## src/rtl/fetch_sequencer_pkg.sv

```systemverilog
// Shared CPU definitions: opcode constants, bus width defaults and fetch state encodings.
package fetch_sequencer_pkg;

    localparam int ADDR_W_DEF = 4;
    localparam int DATA_W_DEF = 8;

    localparam logic [3:0] OP_LDI = 4'h1;
    localparam logic [3:0] OP_ADD = 4'h2;
    localparam logic [3:0] OP_SUB = 4'h3;
    localparam logic [3:0] OP_HLT = 4'hF;

    typedef enum logic [1:0] {
        ST_IDLE  = 2'd0,
        ST_FETCH = 2'd1,
        ST_HALT  = 2'd2
    } fetch_state_t;

endpackage

```

## src/rtl/fetch_sequencer.sv

```systemverilog
// Instruction fetch: owns the PC, reads the combinational ROM, registers instr for the decoder.
// Latency: PC -> instr_valid in 1 clk, 1 instr/clk while instr_ready is high.
// Backpressure: single-entry output register holds instr and PC while !instr_ready.
module fetch_sequencer
    import fetch_sequencer_pkg::*;
#(
    parameter int              ADDR_W     = ADDR_W_DEF,
    parameter int              DATA_W     = DATA_W_DEF,
    parameter logic [ADDR_W-1:0] RESET_PC = '0,
    parameter logic [3:0]      HLT_OPCODE = OP_HLT
) (
    input  logic              clk,
    input  logic              rst,
    input  logic              start,
    output logic [ADDR_W-1:0] rom_addr,
    input  logic [DATA_W-1:0] rom_data,
    output logic [DATA_W-1:0] instr,
    output logic [ADDR_W-1:0] instr_pc,
    output logic              instr_valid,
    input  logic              instr_ready,
    input  logic              redirect_en,
    input  logic [ADDR_W-1:0] redirect_addr,
    output logic              halted,
    output logic              busy
);

    localparam logic [ADDR_W-1:0] PC_ONE = 1;

    fetch_state_t      state, state_nxt;
    logic [ADDR_W-1:0] pc;
    logic              load;
    logic              take_redirect;
    logic              hlt_capture;

    assign rom_addr      = pc;
    assign halted        = (state == ST_HALT);
    assign busy          = (state == ST_FETCH);

    // Redirect outranks capture; HALT is terminal so redirects there are dropped.
    assign take_redirect = redirect_en && (state != ST_HALT);
    assign load          = (state == ST_FETCH) && (!instr_valid || instr_ready);
    assign hlt_capture   = load && !take_redirect && (rom_data[DATA_W-1 -: 4] == HLT_OPCODE);

    always_ff @(posedge clk) begin
        if (rst) begin
            state <= ST_IDLE;
        end else begin
            state <= state_nxt;
        end
    end

    always_comb begin
        state_nxt = state;
        case (state)
            ST_IDLE:  if (start)       state_nxt = ST_FETCH;
            ST_FETCH: if (hlt_capture) state_nxt = ST_HALT;
            ST_HALT:  state_nxt = ST_HALT;
            default:  state_nxt = ST_IDLE;
        endcase
    end

    always_ff @(posedge clk) begin
        if (rst) begin
            pc          <= RESET_PC;
            instr       <= '0;
            instr_pc    <= '0;
            instr_valid <= 1'b0;
        end else if (take_redirect) begin
            pc          <= redirect_addr;
            instr_valid <= 1'b0;
        end else if (load) begin
            instr       <= rom_data;
            instr_pc    <= pc;
            instr_valid <= 1'b1;
            if (!hlt_capture) begin
                pc <= pc + PC_ONE;
            end
        end else if (instr_valid && instr_ready) begin
            // Only reachable in HALT: the HLT word drains and nothing replaces it.
            instr_valid <= 1'b0;
        end
    end

endmodule
```

## config.mk

```make
export PLATFORM = asap7
export DESIGN_NAME = fetch_sequencer
export DESIGN_NICKNAME = d
export VERILOG_FILES = /design/src/rtl/fetch_sequencer_pkg.sv /design/src/rtl/fetch_sequencer.sv
export SDC_FILE = /design/constraint.sdc
export NUM_CORES = 1
export LEC_CHECK = 0
export BUFFER_PORTS_ARGS = -buffer_cell BUFx4_ASAP7_75t_R
export CAP_MARGIN = 20
export CELL_PAD_IN_SITES_DETAIL_PLACEMENT = 0
export CELL_PAD_IN_SITES_GLOBAL_PLACEMENT = 2
export CORE_ASPECT_RATIO = 1.5
export CORE_MARGIN = 2
export CORE_UTILIZATION = 32
export CORNER = WC
export CTS_CLUSTER_DIAMETER = 20
export DETAILED_ROUTE_END_ITERATION = 8
export PLACE_DENSITY = 0.8
export SETUP_SLACK_MARGIN = 20.0
export SYNTH_ARGS = -nofsm -noshare
export SYNTH_HDL_FRONTEND = slang
export SYNTH_SLANG_ARGS = --single-unit
```

## constraint.sdc

```tcl
# times in ps, capacitances in fF
create_clock -name clk -period 475 [get_ports clk]
set_input_delay 71.25 -clock clk [delete_from_list [all_inputs] [get_ports clk]]
set_output_delay 71.25 -clock clk [all_outputs]
set_load 2 [all_outputs]
```

; After elaboration in Yosys (flattened, before gate mapping)
; Index checks and enable logic that the tools add are counted.
[totals]
wordCells = 37
regBits = 19
[classes]
bitwise = 1
n_reduce_logical = 15
muxes = 8
n_addsub = 1
n_eq_ne = 7
[op_table]
columns = operator, n
row1 = 4-bit 2-to-1 mux, 3
row2 = 2-bit inequality test (second input constant), 3
row3 = 2-bit one-hot mux with 3 select lines, 1
row4 = 2-bit AND reduction, 3
row5 = 1-bit logical AND, 5
row6 = 4-bit by 1-bit adder with 4-bit output (second input constant), 1
row7 = 4-bit == test (second input constant), 1
row8 = 2-bit 2-to-1 mux, 2
row9 = 2-bit nonzero test, 2
row10 = 2-bit by 1-bit == test with 1-bit output (second input constant), 1
row11 = 2-bit == test (second input constant), 1
row12 = 1-bit zero test, 2
row13 = 2-bit zero test, 1
row14 = 1-bit 2-to-1 mux, 2
row15 = 2-bit by 1-bit inequality test with 1-bit output (second input constant), 1
row16 = 2-bit OR reduction, 1
row17 = 1-bit logical OR, 1
row18 = 1-bit NOT, 1

; Depth between registers and ports, before layout
; Gate-level depths: netlist of the first run.
[logic_depth]
ltp_word = 8
mapped_depth = 8
mapped_depth_nobuf = 4

; Worst setup path after synthesis of the first run
; No wires, ideal clock.
[synth_timing]
kind = register to register
startpoint = register state[1]
endpoint = register instr_pc[2]
path_stages_with_launch = 9
n_path_buf = 4
slack_ps = 125.2
setup_ps = 26.9
t_arrival_ps = 322.9
cell_sequence = DFFHQNx1 BUFx6f INVx2 OR4x1 BUFx6f BUFx12f NAND2x1 OA211x2 BUFx6f
[synth_via]
elab_chain_cells = 4
[synth_lines]
columns = element, line
row1 = "start, declared", fetch_sequencer.sv:29  ; fetch_state_t state, state_nxt;
row2 = "start signal, assigned", fetch_sequencer.sv:48  ; state <= state_nxt;
row3 = 2-bit inequality test, fetch_sequencer.sv:40  ; assign take_redirect = redirect_en && (state != ST_HALT);
row4 = 1-bit logical AND, fetch_sequencer.sv:40
row5 = 1-bit NOT (no line), --
row6 = 2-bit AND reduction (no line) (*), --
row7 = "end signal, assigned", fetch_sequencer.sv:73  ; instr_pc <= pc;
row8 = "end, declared", fetch_sequencer.sv:18  ; output logic [ADDR_W-1:0] instr_pc,
; Every way passes the cells marked *; elsewhere a longest branch is shown, timed or not.
; A chain may end at the register's enable or synchronous reset.

; Worst setup path after layout of the first run
[layout_timing]
startpoint = register state[1]
endpoint = register instr_pc[3]
; Same word-level chain as after synthesis.

==> summary.txt, run 1 <==
Status - finished clean
Die area - 122 um2
Yosys top cell by area - DFFHQNx1
Leak pwr - 244 nW
Peak VDD IR - 2.20 mV
Crit path cell chain - INVx2 > OR4x1 > BUFx2 > NAND2x1 > OA211x2
Max-slew violations - 0
Slew @ Worst Pin - 153 ps
Most frequent cells in the layout - BUFx4, INVx1, DFFHQNx1, OA211x2, NAND2x1
Max_cap viols - 0
Final Hold Fails - 0
Vias post-DR - 1037
H-tree level count - 1
DRT iter0 DRCs - 28
CTS Buf Count - 3
Die width - 9.72 um
Overflow after GRT - 0
Fin util - 39.1%
Total Nets Final - 162
CTS tree - built
Most common cell after layout, fill and taps aside - BUFx4
Max FO, Critical Path - 25
Cell Area, Synth - 15.7 um2
Number of global-route vias before repair - 1001
Internal power - 58.5 uW
M3 usage - 5.83%
Setup Viol. Count Final - 0
Cts repair resizes - 0
Post-synthesis compound-gate area fraction - 23.2%
Synthesized netlist cell count - 126
Worst setup SP type - flop
Finished layout cell area - 18.6 um2
Clock Pin Slew Worst Setup and Hold Paths - 51 ps
Synth area leaders - DFFHQNx1, BUFx6f, OA211x2
Netlist cell types - 21
Number of buffers added on ports - 35
# hold bufs at CTS - 0
Starting Density - 33.1%
Diode count - 0
Synth Warn # - 1
Min cycle time layout - 392 ps
CP Capture Type - flop
Yosys reg bits - 19
Die Y - 12.6 um
Setup Buffers After CTS - 0
RSZ-0062 raised after global routing - no
Final worst path period share - 82.5%
Setup TNS - 0 ps
Vias per cell - 5.03
Crit path kind - reg -> reg
Routed wire per std cell - 1.51 um
Switching pwr - 21.6 uW
Num ports - 36
DRC viols - 0
Main combinational cell family by area after synthesis - buffers and inverters
Tot GR Track Use - 3.11%
M2 Usage GRT - 6.34%
Layout filler cell count - 264
Seq/Total Area, Yosys - 35.3%
Largest net degree at the start of global routing - 26
Adder-cell share of the synthesized area - 0%
Fmax - 2.55 GHz
Syn-to-layout area delta - 18.2%
WP data required - 521 ps
Pre-antenna DRT Iters - 2
Register area - 5.54 um2
Max transition margin - 52.0%
Worst skew pair latency - 67 ps
Placeable Area - 47.5 um2
Clock share of power - 22.3%
Sequential share of power - 52.9%
Slowest library cell on the worst path - DFFHQNx1
Yosys top cell area share - 35.3%
Tot Pwr - 80.3 uW
Sw Share - 26.9%
Site Rows - 31
PD cells - 4320 nW/um2
Xor and xnor area share after synthesis - 0%
M4 Usage GRT - 1.67%
Routed Antenna Nets - 0
Critical Path Max Stage Delay - 124 ps
Longest Clk Path Bufs - 2
Proportion of layout cells with a drive suffix above 1 - 47.2%
WP data arrival - 438 ps
Area after DPL - 18.3 um2
Post-DP HPWL - 255 um
Combinational share of power - 24.8%
Routed WL - 311 um
Clock skew - 5.81 ps
Final RePlAce weighted congestion - 0.492
Grt peak-use layer - M2
Syn_area_per_cell - 0.125 um2
Post-synthesis net count - 143
Area share of and/or/nand/nor cells after synthesis - 16.4%
Worst hold path class - in -> reg
Multi-input gate area - 6.23 um2
First-pass GRT wire length - 500 um
Root cell of the clock tree - BUFx2
CTS Sinks - 19
==> power groups by stage <==
stage / Clock, mW / Combinational [mW] / Sequential, mW
2_1_floorplan: 0 / 0.0173 / 0.0438
3_3_place_gp: 0 / 0.0200 / 0.0441
3_5_place_dp: 0 / 0.0202 / 0.0441
4_1_cts: 0.0183 / 0.0203 / 0.0425
5_1_grt: 0.0196 / 0.0212 / 0.0427
6_report: 0.0179 / 0.0199 / 0.0425
==> metrics by stage <==
step | hold WS [ps] | std cells | setup WS, ps
after global routing | 22.7 | 206 | 69.2
after global placement | 107 | 202 | 101
after detailed placement | 109 | 202 | 93.6
final | 25.3 | 206 | 82.9
after floorplan | 101 | 126 | 125
after CTS | 26.9 | 206 | 86.9
==> metal layers <==
layer	part of all wire, %	up-vias	wire (um)
M1	-	433	-
M5	6.1	0	19
M2	39	523	122
M3	45	61	139
M7	0	-	0
M4	9.3	20	29
M6	0	0	0
==> worst max-delay path: cells and delay by family (launching register included) <==
kind | cells | cell delay, ps
AO/OA/AOI/OAI | 1 | 43
buffers and inverters | 2 | 108
flip-flops | 1 | 124
AND/OR/NAND/NOR | 2 | 91
==> layout make-up <==
class                   instances  share of cell area (%)
multi-input cells              61                    33.5
flip-flops and latches         19                    29.8
repair buffers                 36                    19.6
clock buffers                   4                    1.57
well taps                      62                    9.73
inverters                      24                    5.73
==> cells in the mapped netlist (all sizes together) <==
| cell type | count |
|---|---|
| OR2 | 1 |
| BUF | 22 |
| OA211 | 18 |
| NAND2 | 14 |
| AND4 | 1 |
| INV | 24 |
| AO21 | 4 |
| AOI221 | 1 |
| OR4 | 2 |
| OAI21 | 1 |
| AOI21 | 1 |
| DFFHQN | 19 |
| OA21 | 4 |
| AND2 | 4 |
| NOR2 | 5 |
| AO32 | 3 |
| OR3 | 1 |
| AND3 | 1 |
==> registers in the layout, indices dropped and copies added (netlist names) <==
register	flops
instr	8
instr_pc	4
instr_valid	1
rom_addr	4
state	2
==> logic make-up after synthesis <==
group	after synthesis
compound gates	32
flops	19
simple gates	29
buf+inv	46
==> worst paths after layout <==
check | start | endpoint | slack [ps] | depth (start not counted)
worst max-delay path | state[1]$_SDFFE_PP0P_ | instr_pc[3]$_SDFFE_PP0P_ | 83 | 5
worst max register to register | state[1]$_SDFFE_PP0P_ | instr_pc[3]$_SDFFE_PP0P_ | 83 | 5
worst min-delay path | rst | state[1]$_SDFFE_PP0P_ | 25 | 2
worst min register to register | rom_addr[0]$_SDFFE_PP0P_ | rom_addr[0]$_SDFFE_PP0P_ | 112 | 1
Note: power is estimated with default switching activity, not from simulation.
==> run 2, diff against run 1 <==
--- a/config.mk
+++ b/config.mk
@@ -5,17 +5,18 @@
 export SDC_FILE = /design/constraint.sdc
 export NUM_CORES = 1
 export LEC_CHECK = 0
+export ABC_AREA = 1
 export BUFFER_PORTS_ARGS = -buffer_cell BUFx4_ASAP7_75t_R
 export CAP_MARGIN = 20
 export CELL_PAD_IN_SITES_DETAIL_PLACEMENT = 0
 export CELL_PAD_IN_SITES_GLOBAL_PLACEMENT = 2
 export CORE_ASPECT_RATIO = 1.5
 export CORE_MARGIN = 2
-export CORE_UTILIZATION = 32
+export CORE_UTILIZATION = 28
 export CORNER = WC
 export CTS_CLUSTER_DIAMETER = 20
 export DETAILED_ROUTE_END_ITERATION = 8
-export PLACE_DENSITY = 0.8
+export PLACE_DENSITY = 0.76
 export SETUP_SLACK_MARGIN = 20.0
 export SYNTH_ARGS = -nofsm -noshare
 export SYNTH_HDL_FRONTEND = slang
==> constraint.sdc (replaced) <==
# times in ps, capacitances in fF
create_clock -name clk -period 350 [get_ports clk]
set_input_delay 52.5 -clock clk [delete_from_list [all_inputs] [get_ports clk]]
set_output_delay 52.5 -clock clk [all_outputs]
set_load 2 [all_outputs]
==> summary.txt, run 2 <==
Status - finished clean
Most frequent cells in the layout - BUFx4, OA21x2, INVx1, DFFHQNx1, NAND2x1
Setup Viol. Count Final - 0 (unchanged)
Syn-to-layout area delta - 48.4%
Largest net degree at the start of global routing - 12 (-54%)
Min cycle time layout - 333 ps
Multi-input gate area - 7.63 um2 (+22%)
Die Y - 12.8 um (+1.6%)
Die area - 126 um2 (+3.1%)
WP data arrival - 280 ps (-158 ps)
CTS tree - built
RSZ-0062 raised after global routing - yes
Fin util - 44.3% (+5.1 points)
Clock Pin Slew Worst Setup and Hold Paths - 54 ps (+3 ps)
CTS Sinks - 19 (unchanged)
Slew @ Worst Pin - 80.7 ps (-72.8 ps)
Register area - 5.54 um2 (unchanged)
Netlist cell types - 20 (-4.8%)
CTS Buf Count - 3 (unchanged)
Worst setup SP type - flop
Diode count - 0 (unchanged)
Max_cap viols - 0 (unchanged)
Leak pwr - 295 nW (+21%)
Routed wire per std cell - 1.45 um (-4.1%)
Synth area leaders - DFFHQNx1, OA21x2, NAND2x1
First-pass GRT wire length - 526 um (+5.2%)
CP Capture Type - output port
Pre-antenna DRT Iters - 2 (unchanged)
Most common cell after layout, fill and taps aside - BUFx4
Yosys top cell area share - 38.4% (+3.2 points)
Tot GR Track Use - 3.27% (+0.16 points)
Async SR Flop Fraction - 0% (unchanged)
Crit path kind - reg -> out
Final RePlAce weighted congestion - 0.481 (-2.3%)
Worst hold path class - in -> reg
Number of global-route vias before repair - 1035 (+3.4%)
Worst skew pair latency - 68 ps (+2 ps)
Post-DP HPWL - 283 um (+11%)
Top sig layer - M5
Synthesized netlist cell count - 118 (-6.3%)
Vias post-DR - 1064 (+2.6%)
Fin Hold WS - 22.3 ps (-3.01 ps)
Peak VDD IR - 2.67 mV (+22%)
Placeable Area - 48.4 um2 (+1.9%)
WP data required - 298 ps (-224 ps)
Longest Clk Path Bufs - 2 (unchanged)
DRC viols - 0 (unchanged)
Final worst path period share - 95.1%
Routed Antenna Nets - 0 (unchanged)
Starting Density - 29.8% (-3.3 points)
Wire length on M4 - 24 um (-17%)
Proportion of layout cells with a drive suffix above 1 - 56.0% (+8.8 points)
Cell Count, Final, Fillers Out - 228 (+11%)
DRT iter0 DRCs - 13 (-54%)
Vias per cell - 4.67 (-7.3%)
H-tree level count - 1 (unchanged)
Most instantiated cells after synthesis - OA21x2, INVx1, DFFHQNx1
M3 WL post-DR - 147 um (+5.8%)
Fmax - 3.00 GHz
Layout filler cell count - 274 (+3.8%)
Number of buffers added on ports - 35 (unchanged)
Largest Register - instr
Syn_area_per_cell - 0.122 um2 (-2.0%)
Max reg flops - 8 (unchanged)
Final Hold Fails - 0 (unchanged)
Max-slew violations - 0 (unchanged)
Overflow after GRT - 0 (unchanged)
WL M2 - 132 um (+8.2%)
Yosys top cell by area - DFFHQNx1
Root cell of the clock tree - BUFx2
Post-synthesis net count - 135 (-5.6%)
Num ports - 36 (unchanged)
Max FO, Critical Path - 4 (-84%)
Seq/Total Area, Yosys - 38.4% (+3.2 points)
Total Nets Final - 184 (+14%)
Synth Warn # - 1 (unchanged)
Cell Area, Synth - 14.4 um2 (-8.3%)
Yosys reg bits - 19 (unchanged)
Cell count after placement - 217 (+7.4%)
Max transition margin - 74.8% (+23 points)
Site Rows - 31 (unchanged)
Clock skew - 4.96 ps (-0.851 ps)
Setup TNS - 0 ps (unchanged)
Die width - 9.86 um (+1.4%)
Post-synth top flop - DFFHQNx1
PD cells - 5830 nW/um2 (+35%)
Routed WL - 330 um (+6.1%)
Most frequent cell after synthesis - OA21x2
[run 2: path summary, 6_finish.rpt]
path	depth (start not counted)	start	endpoint	slack, ps
worst min register to register	2	instr_pc[3]$_SDFFE_PP0P_	instr_pc[3]$_SDFFE_PP0P_	101
worst max-delay path	3	state[1]$_SDFFE_PP0P_	busy	17
worst max register to register	7	state[0]$_SDFFE_PP0P_	rom_addr[3]$_SDFFE_PP0P_	19
worst min-delay path	2	rom_data[2]	instr[2]$_SDFFE_PP0P_	22
[run 2: metal layers]
| metal | up-vias | global-route usage [%] |
|---|---|---|
| M7 | - | 0 |
| M6 | 0 | 0 |
| M5 | 0 | 2.11 |
| M4 | 19 | 1.08 |
| M3 | 46 | 6.02 |
| M2 | 535 | 6.84 |
| M1 | 464 | - |
[run 2: final cells by class]
class	count	share of cell area, %
Sequential cell	19	25.9
Clock buffer	4	1.98
Multi-Input combinational cell	70	35.6
Timing Repair Buffer	49	22.9
Tap cell	62	8.45
Inverter	24	5.18
[run 2: critical path, cell delays in order (launching register included)]
cell	delay [ps]
DFFHQNx1	111
NAND2x2	49
INVx2	22
BUFx6f	29
[run 2: metrics by stage]
step | total power, mW | worst slack [ps] | area (um2)
2_1_floorplan | 0.0804 | -0.0518 | 14.5
3_3_place_gp | 0.0923 | 16.1 | 20.0
4_1_cts | 0.125 | 14.9 | 20.8
6_report | 0.125 | 17.1 | 21.4
3_5_place_dp | 0.0927 | 13.3 | 20.0
5_1_grt | 0.129 | 3.34 | 21.4
[run 2: kinds of logic after synthesis]
family                 Yosys count  share of synthesized area, %
XOR/XNOR                         2                          2.22
buffers and inverters           29                          10.4
AO/OA/AOI/OAI                   41                          30.3
AND/OR/NAND/NOR                 27                          18.6
flip-flops                      19                          38.4
[run 2: report_power, final]
part / total [mW] / internal (mW) / switching (mW)
registers: 0.0562 / 0.0548 / 0.00139
clock network: 0.0324 / 0.0163 / 0.0162
logic: 0.0361 / 0.0192 / 0.0166
[run 2: what timing repair did]
item	in CTS	in global routing
pin swaps	5	11
setup buffers	3	3
hold buffers	0	1
endpoints found under the hold margin	0	4
setup endpoints to repair	14	15
gates resized for setup	9	6
==> run 3, diff against run 2 <==
--- a/config.mk
+++ b/config.mk
@@ -14,6 +14,7 @@
 export CORE_MARGIN = 2
 export CORE_UTILIZATION = 28
 export CORNER = WC
+export CTS_BUF_LIST = BUFx16f_ASAP7_75t_R
 export CTS_CLUSTER_DIAMETER = 20
 export DETAILED_ROUTE_END_ITERATION = 8
 export PLACE_DENSITY = 0.76
==> summary.txt, run 3 (synthesis gave the netlist of run 2 again) <==
Status - finished clean
Num ports - 36 (unchanged)
Fin util - 44.2% (about the same)
Number of buffers added on ports - 35 (unchanged)
Post-DP HPWL - 283 um (unchanged)
Worst reg2reg path depth - 7 (unchanged)
Largest Register - instr
Routed WL - 328 um (-0.61%)
Pre-antenna DRT Iters - 2 (unchanged)
Slew @ Worst Pin - 79.3 ps (-1.47 ps)
Worst hold path class - in -> reg
Final RePlAce weighted congestion - 0.481 (unchanged)
Min-delay src - rst
Overflow after GRT - 0 (unchanged)
Longest Clk Path Bufs - 2 (unchanged)
Final Hold Fails - 0 (unchanged)
WP data required - 298 ps (about the same)
Routed Antenna Nets - 0 (unchanged)
Min setup slack post-route - 29.7 ps (+12.6 ps)
Diode count - 0 (unchanged)
Hold-critical path depth - 2 (unchanged)
Routed wire per std cell - 1.46 um (+1.2%)
Max_cap viols - 0 (unchanged)
Worst skew pair latency - 50 ps (-18 ps)
Worst r2r dst - rom_addr[3]$_SDFFE_PP0P_
Syn-to-layout area delta - 48.3% (about the same)
Area after DPL - 20.0 um2 (unchanged)
Total Nets Final - 180 (-2.2%)
Starting Density - 29.8% (unchanged)
Site Rows - 31 (unchanged)
R2r startpoint - instr_valid$_SDFFE_PP0P_
Die area - 126 um2 (unchanged)
Max reg flops - 8 (unchanged)
Placeable Area - 48.4 um2 (unchanged)
Fin Hold WS - 32.5 ps (+10.2 ps)
Max-slew violations - 0 (unchanged)
Tot GR Track Use - 3.21% (-0.060 points)
Cell count after placement - 217 (unchanged)
Most frequent cells in the layout - BUFx4, OA21x2, INVx1, DFFHQNx1, NAND2x1
CTS tree - built
Worst Hold Path EP - rom_addr[0]$_SDFFE_PP0P_
DRT iter0 DRCs - 6 (-7)
Finished layout cell area - 21.4 um2 (about the same)
Peak VDD IR - 4.45 mV (+66%)
WP data arrival - 268 ps (-13 ps)
Clock Pin Slew Worst Setup and Hold Paths - 14 ps (-39 ps)
Die Y - 12.8 um (unchanged)
Layout filler cell count - 281 (+2.6%)
Leak pwr - 293 nW (-0.85%)
CTS Buf Count - 3 (unchanged)
Die width - 9.86 um (unchanged)
Reg-to-reg slack, setup - 32 ps (+13 ps)
Max transition margin - 75.2% (+0.46 points)
Pre-CTS WS - 13.3 ps (unchanged)
Final worst path period share - 91.5% (-3.6 points)
Largest net degree at the start of global routing - 12 (unchanged)
Root cell of the clock tree - BUFx16f
Min cycle time layout - 320 ps (-12.6 ps)
Crit path kind - reg -> out
Vias per cell - 4.76 (+2.0%)
First-pass GRT wire length - 518 um (-1.5%)
CTS Sinks - 19 (unchanged)
Clock skew - 1.71 ps (-3.25 ps)
Proportion of layout cells with a drive suffix above 1 - 53.7% (-2.3 points)
DRC viols - 0 (unchanged)
Vias post-DR - 1066 (+0.19%)
Fmax - 3.12 GHz (+3.9%)
Most common cell after layout, fill and taps aside - BUFx4
RSZ-0062 raised after global routing - yes
PD cells - 7410 nW/um2 (+27%)
CP Capture Type - output port
Cell Count, Final, Fillers Out - 224 (-1.8%)
Setup Viol. Count Final - 0 (unchanged)
Max FO, Critical Path - 4 (unchanged)
Number of global-route vias before repair - 1033 (-0.19%)
Worst setup SP type - flop
H-tree level count - 1 (unchanged)
-- run 3: cell count changes in the layout (fill, tap and decap cells not counted), sizes merged --
| cell | previous run | this run |
|---|---|---|
| BUF | 53 | 48 |
| INV | 24 | 25 |
-- run 3: what timing repair did --
| item | in CTS | in global routing |
|---|---|---|
| pin swaps | 0 | 2 |
| resized for setup | 1 | 2 |
| setup endpoints to repair | 2 | 10 |
| setup buffers | 0 | 3 |
| hold buffers | 0 | 0 |
-- run 3: power breakdown --
part | leakage (nW) | internal, mW | switching (mW)
Sequential | 51.3 | 0.0558 | 0.00155
Clock | 21.9 | 0.0469 | 0.0197
Combinational | 220 | 0.0182 | 0.0161
-- run 3: stage by stage --
stage          TNS, ps  total power, mW
6_report             0            0.159
3_5_place_dp         0           0.0927
2_1_floorplan  -0.0518           0.0804
4_1_cts              0            0.159
5_1_grt              0            0.163
3_3_place_gp         0           0.0923
-- run 3: layout make-up --
| cell class | instances | area, um2 | share of cell area [%] |
|---|---|---|---|
| clock buffer | 3 | 0.962 | 4.50 |
| inverter | 24 | 1.09 | 5.11 |
| clock inverter | 1 | 0.0583 | 0.273 |
| timing repair buffer | 45 | 4.36 | 20.4 |
| sequential | 19 | 5.54 | 25.9 |
| multi-input combinational | 70 | 7.57 | 35.4 |
| tap | 62 | 1.81 | 8.45 |
-- run 3: how the worst max path moves through the flow --
stage,from,endpoint,slack [ps],cells past startpoint
after floorplan,state[1]$_SDFFE_PP0P_,rom_addr[3]$_SDFFE_PP0P_,-0.05,6
after global placement,instr_ready,instr[6]$_SDFFE_PP0P_,16,7
after detailed placement,instr_ready,instr[1]$_SDFFE_PP0P_,13,7
after CTS,state[0]$_SDFFE_PP0P_,instr[3]$_SDFFE_PP0P_,21,6
after global routing,state[1]$_SDFFE_PP0P_,busy,19,3
final,state[1]$_SDFFE_PP0P_,busy,30,3
-- run 3: worst max-delay path, stage by stage (launching register included) --
cell      delay (ps)
DFFHQNx1          99
NAND2x2           47
INVx1             25
BUFx4             46
-- run 3: per-layer routing --
| layer | GRT usage [%] | wire, um | share of wire [%] | vias up |
|---|---|---|---|---|
| M2 | 6.70 | 129 | 39 | 542 |
| M1 | - | - | - | 456 |
| M5 | 1.92 | 23 | 7.0 | 0 |
| M7 | 0 | 0 | 0 | - |
| M6 | 0 | 0 | 0 | 0 |
| M4 | 1.11 | 23 | 7.0 | 19 |
| M3 | 6.00 | 152 | 46 | 49 |
